==> src/rtl/mem_arbiter.sv <==
// mem_arbiter: shares one synchronous memory port between the CPU and a DMA requester,
// with DMA priority bounded by a burst limit and one-cycle read-data steering.
module mem_arbiter #(
  parameter int ADDR_W        = 16,
  parameter int DATA_W        = 8,
  parameter int DMA_MAX_BURST = 4
) (
  input  logic              clk,
  input  logic              reset,
  input  logic              cpu_req,
  input  logic              cpu_we,
  input  logic [ADDR_W-1:0] cpu_addr,
  input  logic [DATA_W-1:0] cpu_wr_data,
  output logic              cpu_rdy,
  output logic              cpu_rd_valid,
  output logic [DATA_W-1:0] cpu_rd_data,
  input  logic              dma_req,
  input  logic              dma_we,
  input  logic [ADDR_W-1:0] dma_addr,
  input  logic [DATA_W-1:0] dma_wr_data,
  output logic              dma_ack,
  output logic              dma_rd_valid,
  output logic [DATA_W-1:0] dma_rd_data,
  output logic              mem_en,
  output logic              mem_we,
  output logic [ADDR_W-1:0] mem_addr,
  output logic [DATA_W-1:0] mem_wr_data,
  input  logic [DATA_W-1:0] mem_rd_data
);
  typedef enum logic [1:0] {IDLE, CPU, DMA} state_t;
  typedef enum logic [1:0] {R_NONE, R_CPU, R_DMA} owner_t;
  state_t state, state_n;
  owner_t rd_owner, rd_owner_n;
  logic [3:0] burst_cnt, burst_n;
  logic gnt_dma, gnt_cpu;
  always_ff @(posedge clk or posedge reset)
    if (reset) begin
      state     <= IDLE;
      burst_cnt <= 4'd0;
      rd_owner  <= R_NONE;
    end else begin
      state     <= state_n;
      burst_cnt <= burst_n;
      rd_owner  <= rd_owner_n;
    end
  // burst_cnt is always zero unless the previous owner was DMA, so a new run starts at 1
  always_comb begin
    gnt_dma     = !reset && dma_req && (!cpu_req || burst_cnt < 4'(DMA_MAX_BURST));
    gnt_cpu     = !reset && cpu_req && !gnt_dma;
    state_n     = gnt_dma ? DMA : gnt_cpu ? CPU : IDLE;
    burst_n     = !gnt_dma ? 4'd0 : state != DMA ? 4'd1 : burst_cnt == 4'hF ? 4'hF : burst_cnt + 4'd1;
    rd_owner_n  = gnt_dma && !dma_we ? R_DMA : gnt_cpu && !cpu_we ? R_CPU : R_NONE;
    cpu_rdy     = gnt_cpu;
    dma_ack     = gnt_dma;
    mem_en      = gnt_dma || gnt_cpu;
    mem_we      = gnt_dma ? dma_we : gnt_cpu && cpu_we;
    mem_addr    = gnt_dma ? dma_addr : gnt_cpu ? cpu_addr : '0;
    mem_wr_data = gnt_dma ? dma_wr_data : gnt_cpu ? cpu_wr_data : '0;
  end
  assign cpu_rd_valid = rd_owner == R_CPU;
  assign dma_rd_valid = rd_owner == R_DMA;
  assign cpu_rd_data  = mem_rd_data;
  assign dma_rd_data  = mem_rd_data;
endmodule

==> config.mk <==
export PLATFORM = asap7
export DESIGN_NAME = mem_arbiter
export DESIGN_NICKNAME = d
export VERILOG_FILES = /design/src/rtl/mem_arbiter.sv
export SDC_FILE = /design/constraint.sdc
export NUM_CORES = 1
export LEC_CHECK = 0
export BUFFER_PORTS_ARGS = -buffer_cell BUFx2_ASAP7_75t_R
export CORE_MARGIN = 1.2
export CORE_UTILIZATION = 31
export CORNER = TC
export CTS_CLUSTER_SIZE = 30
export DETAILED_ROUTE_END_ITERATION = 10
export PLACE_DENSITY = 0.87
export SYNTH_ARGS = -nofsm -noshare
export SYNTH_HDL_FRONTEND = slang
export SYNTH_SLANG_ARGS = --single-unit
==> constraint.sdc <==
# times in ps, capacitances in fF
create_clock -name clk -period 220 [get_ports clk]
set_input_delay 33 -clock clk [delete_from_list [all_inputs] [get_ports clk]]
set_output_delay 33 -clock clk [all_outputs]
set_load 1 [all_outputs]
==> results of run 1 <==
[sequential cells by signal (all words and copies together), names as in the netlist]
signal     cells
burst_cnt      4
state          2
rd_owner       2
[worst max-delay path, stage by stage (launching register included)]
cell and delay, ps:
DFFASRHQNx1 64, AND2x4 26, OA211x2 35, BUFx6f 25
AO32x1 32, BUFx3 19
[logic make-up after synthesis]
group	count (synthesis)
AO/OA/AOI/OAI	28
flip-flops	8
AND/OR/NAND/NOR	22
buffers and inverters	32
other	1
[report_power, final]
group	leakage (nW)	internal, W	switching [W]
clock	0.205	0.0000139	0.0000141
sequential	1.19	0.0000274	0.00000114
combinational	14.2	0.0000344	0.0000213
[layer usage]
metal | track usage (%) | part of all wire, %
M2 | 11.3 | 29
M3 | 11.9 | 38
M4 | 6.95 | 20
M5 | 4.58 | 12
M6 | 0 | 0
M7 | 0 | 0
[final timing paths]
kind / from / endpoint / slack, ps
min in group asynchronous: reset / rd_owner[0]$_DFF_PP0_ / 29
worst min register to register: state[1]$_DFF_PP0_ / burst_cnt[1]$_DFF_PP0_ / 78
worst max-delay path: burst_cnt[3]$_DFF_PP0_ / mem_addr[6] / -53
worst max register to register: burst_cnt[2]$_DFF_PP0_ / burst_cnt[2]$_DFF_PP0_ / 13
worst min-delay path: cpu_we / rd_owner[0]$_DFF_PP0_ / 20
max in group asynchronous: reset / burst_cnt[0]$_DFF_PP0_ / 175
[Yosys cell counts (2+ instances only)]
| library cell | count |
|---|---|
| INVx1 | 6 |
| OR4x1 | 2 |
| DFFASRHQNx1 | 8 |
| AND2x2 | 6 |
| OR3x1 | 2 |
| NOR2x1 | 3 |
| AND3x1 | 2 |
| AND4x1 | 3 |
| BUFx6f | 3 |
| AO32x1 | 24 |
| BUFx3 | 2 |
| NAND2x1 | 2 |
| BUFx2 | 20 |
[timing repair]
item | CTS | global route
gates cloned | 1 | 0
resized for setup | 26 | 0
hold buffers | 0 | 0
setup endpoints to repair | 27 | 27
setup buffers | 0 | 1
[area by class of cell]
class | count | area [um^2]
clock buffer | 3 | 0.219
fill | 185 | 14.7
inverter | 7 | 0.321
multi-input combinational | 50 | 5.55
sequential | 8 | 3.03
tap | 42 | 1.22
tie | 8 | 0.350
timing repair buffer | 95 | 7.63
[stage by stage]
step           total power (W)  hold WS, ps  setup WS (ps)  cells
2_1_floorplan        0.0000563         23.2          -7.18     98
3_3_place_gp         0.0000801         62.3          -10.3    208
3_5_place_dp         0.0000804         62.3          -11.4    208
4_1_cts               0.000113         19.1          -54.3    212
5_1_grt               0.000118         18.1          -60.8    213
6_report              0.000112         19.8          -53.0    213
[placed cells by master (no fill, tap or decap)]
cell type    instances
AND2x2               5
AND2x4               1
AND3x1               2
AND4x1               3
AO21x1               1
AO32x1              24
BUFx2               62
BUFx3               33
BUFx6f               3
DFFASRHQNx1          8
INVx1                6
INVx2                1
NAND2x1              2
NAND3x2              1
NOR2x1               3
NOR3x1               1
OA211x2              1
OA21x2               1
OAI21x1              1
OR3x1                2
OR4x1                2
TIEHIx1              8
==> flow_summary.yaml, run 1 <==
flow_run:
  cap_viol_max_count: 0
global_route:
  grt_max_degree: 25
  grt_pass1_wl_um: 603
  grt-ovfl-total: 0
  track_usage_pct: 6.91
  grt_pass1_vias: 1352
synthesis:
  ys_types: 21
  synth_area_um2: 10.8
  ys_seq_area_share_pct: 28.0
  ys_warn_count: 1
  synth_simple_gate_area_share_pct: 19.8
  ys_ff_latch: 8
  netlist_top_cells_area: "DFFASRHQNx1 28%, AO32x1 26%, BUFx2 13%, AND2x2 4.8%, BUFx6f 4.0%"
  synth_area_per_cell_um2: 0.119
  syn_inst: 91
  synth_compound_area_share_pct: 29.7
  yosysTopAreaCellShare_pct: 28.0
  synth.largest_area_cell: "DFFASRHQNx1"
  synth_comb_area_leader: "compound AO/OA/AOI/OAI gates"
  async_flop_share_pct: 100
  synth_top_flop_cell: "DFFASRHQNx1"
  synth_fa_ha_area_share_pct: 0
  synth_xor_area_share_pct: 0
timing:
  fin_tns_setup_ps: -1340
  fin_skew_ps: 1.81
  period_share_pct: 124
  drv_slew: 0
  tightest_slew_ps: 66.9
  rsz0062_at_grt: "yes"
  min_period_ps: 273
  setup_violations: 27
  report.final.hold_viol_count: 0
  max_slew_margin_pct: 79.1
  finalWorstSetupSlack_ps: -53.0
  fmax_mhz: 3660
route:
  wl_per_cell_um: 1.82
  vias: 1300
  drt-initial-drc-count: 20
  m4_length_um: 78
  wl_m3_um: 149
  wl_m2_um: 112
  viasPerCell: 6.10
  drc: 0
  wl_um: 388
  dr.pass1.iters: 4
  ant_nets: 0
placed_design:
  dp_hpwl_um: 317
  io_buffers: 83
  dpl_cell_area_um2: 17.5
  gp_congestion: 0.546
die:
  rows: 21
  num_io_pins: 108
  start_util_pct: 32.8
  core_area_um2: 33.1
  die_area_um2: 69.1
  die_h_um: 8.31
  die_x_um: 8.31
min_path:
  worstHoldPathType: "in2reg"
  whs_path_depth: 3
cts:
  numCtsBuffers: 3
  clk_pin_slew_worst_paths_ps: 15
  cts_tree: "done"
  clockBufferDepth: 2
  htreeDepth: 1
  root_buffer: "BUFx2"
  clk_latency_ps: 38
  cts.sinks: 8
worst_setup_path:
  required_ps: 187
  worst-setup-path-type: "reg2out"
  worstPathArrival_ps: 240
  reg2reg_depth: 5
  crit_fanout: 15
  start_kind: "flip-flop"
  critPathCaptureType: "output port"
power_and_ir_drop:
  powerDensity_mw_per_mm2: 6130
  power_leakage_nw: 15.6
  ir_worst_vdd_mv: 4.21
cells_and_area:
  drive_gt1_share_pct: 63.2
  area_growth_syn_to_layout_pct: 69.2
  layout.nets: 235
  diodes: 0
  fin_area_um2: 18.3
  fin_util_pct: 55.4
run_status:
  status: "finished with violations"
  violations: "setup timing"
(Power assumes the default switching activity.)
==> inputs of run 2 (changes only) <==
--- a/config.mk
+++ b/config.mk
@@ -5,7 +5,7 @@
 export SDC_FILE = /design/constraint.sdc
 export NUM_CORES = 1
 export LEC_CHECK = 0
-export BUFFER_PORTS_ARGS = -buffer_cell BUFx2_ASAP7_75t_R
+export BUFFER_PORTS_ARGS = -buffer_cell BUFx3_ASAP7_75t_R
 export CORE_MARGIN = 1.2
 export CORE_UTILIZATION = 31
 export CORNER = TC
==> flow_summary.yaml, run 2 (synthesized netlist as in run 1, its figures left out) <==
power_and_ir_drop:
  p_clk_share_pct: 23.6
  sw_frac_of_total_pct: 31.4
  ir_worst_vdd_mv: 3.77
  combPwrFrac_pct: 53.0
  seqPwrFrac_pct: 23.4
  p_int_w: 0.0000836
  total_power_w: 0.000122
  powerDensity_mw_per_mm2: 6210
  power_leakage_nw: 18.5
  p_sw_w: 0.0000382
die:
  core_area_um2: 33.1
  rows: 21
  die_x_um: 8.31
  start_util_pct: 32.8
  die_h_um: 8.31
  num_io_pins: 108
  die_area_um2: 69.1
cells_and_area:
  largest_register_ffs: 4
  top_register: "burst_cnt"
  final_cell_mix: "87 x BUFx3, 24 x AO32x1, 9 x BUFx6f"
  reg_top3: "burst_cnt (4), rd_owner (2), state (2)"
  finalNonFillerCells: 214
  layout.nets: 236
  fin_util_pct: 59.3
  area_growth_syn_to_layout_pct: 81.2
  final_common_cell: "BUFx3"
  filler_cell_count: 154
  drive_gt1_share_pct: 63.4
  diodes: 0
worst_setup_path:
  worst-setup-path-type: "reg2out"
  critPathCaptureType: "output port"
  start_kind: "flip-flop"
  required_ps: 187
  crit_fanout: 12
  worstPathArrival_ps: 245
cts:
  cts_hold_buf: 0
  cts_tree: "done"
  numCtsBuffers: 3
  htreeDepth: 1
  root_buffer: "BUFx2"
  clk_latency_ps: 38
  clockBufferDepth: 2
  clk_pin_slew_worst_paths_ps: 16
  cts.sinks: 8
route:
  viasPerCell: 6.15
  drt-initial-drc-count: 37
  wl_um: 405
  vias: 1316
  drc: 0
  dr.pass1.iters: 3
  ant_nets: 0
  wl_per_cell_um: 1.89
timing:
  max_slew_margin_pct: 79.7
  report.final.hold_viol_count: 0
  drv_slew: 0
  finalWorstSetupSlack_ps: -57.9
  fin_hold_ws_ps: 11.8
  period_share_pct: 126
  setup_violations: 27
  fin_skew_ps: 2.23
  tightest_slew_ps: 65.0
  fmax_mhz: 3600
  rsz0062_at_grt: "yes"
  min_period_ps: 278
placed_design:
  dp_hpwl_um: 332
  post-place-ws_ps: -11.9
  gp_congestion: 0.568
  placed_cells_incl_taps: 206
  io_buffers: 83
global_route:
  grt_max_degree: 25
  grt-ovfl-total: 0
  grt_pass1_wl_um: 597
  grt_pass1_vias: 1336
  track_usage_pct: 6.85
min_path:
  worstHoldPathType: "in2async"
flow_run:
  cap_viol_max_count: 0
run_status:
  status: "finished with violations"
  violations: "setup timing"
-- run 2: cell count changes in the layout (fill, tap and decap cells not counted) --
cell    before  now
BUFx2       62    3
BUFx3       33   87
BUFx6f       3    9
-- run 2: area by class of cell --
type                    instances  area, um^2  area share [%]
repair buffers                 96        8.92            45.5
multi-input cells              50        5.55            28.3
flip-flops and latches          8        3.03            15.5
well taps                      42        1.22            6.24
tie cells                       8       0.350            1.78
inverters                       7       0.321            1.63
clock buffers                   3       0.219            1.11
-- run 2: what timing repair did --
action,4_1_cts,5_1_grt
gates resized for setup,2,13
pin swaps,0,1
setup endpoints to repair,27,27
gates cloned,0,3
setup buffers,0,3
endpoints found under the hold margin,0,0
-- run 2: critical path, cell delays in order (launching register included) --
cell and delay (ps):
DFFASRHQNx1 64, AND2x4 26, OA211x2 39, BUFx6f 26, AO32x1 32, BUFx3 19
-- run 2: per-stage QoR --
stage	setup TNS, ps	instance area (um^2)
3_5_place_dp	-254	18.5
5_1_grt	-1627	19.6
2_1_floorplan	-127	11.3
4_1_cts	-1427	18.9
3_3_place_gp	-200	18.5
6_report	-1469	19.6
-- run 2: path summary, 6_finish.rpt --
check	start	cells after the start	slack, ps	to
hold / removal	reset	3	12	rd_owner[1]$_DFF_PP0_
max in group asynchronous	reset	3	192	burst_cnt[0]$_DFF_PP0_
setup / recovery	burst_cnt[3]$_DFF_PP0_	5	-58	mem_addr[6]
setup reg to reg	burst_cnt[2]$_DFF_PP0_	5	14	burst_cnt[1]$_DFF_PP0_
min in group clk	cpu_we	3	18	rd_owner[0]$_DFF_PP0_
hold reg to reg	state[1]$_DFF_PP0_	2	78	burst_cnt[3]$_DFF_PP0_
-- run 2: power by group through the flow --
stage,registers (W),clock network [W],logic (W)
finish,0.0000286,0.0000287,0.0000646
floorplan,0.0000290,0,0.0000273
global route,0.0000286,0.0000305,0.0000672
CTS,0.0000286,0.0000283,0.0000607
detailed placement,0.0000292,0,0.0000600
global placement,0.0000291,0,0.0000592
-- run 2: metal layers --
layer | wire length (um) | GRT usage (%) | vias up
M7 | 0 | 0 | -
M6 | 0 | 0 | 0
M5 | 42 | 4.39 | 0
M4 | 70 | 6.35 | 67
M3 | 168 | 11.9 | 125
M2 | 124 | 11.8 | 638
M1 | - | - | 486
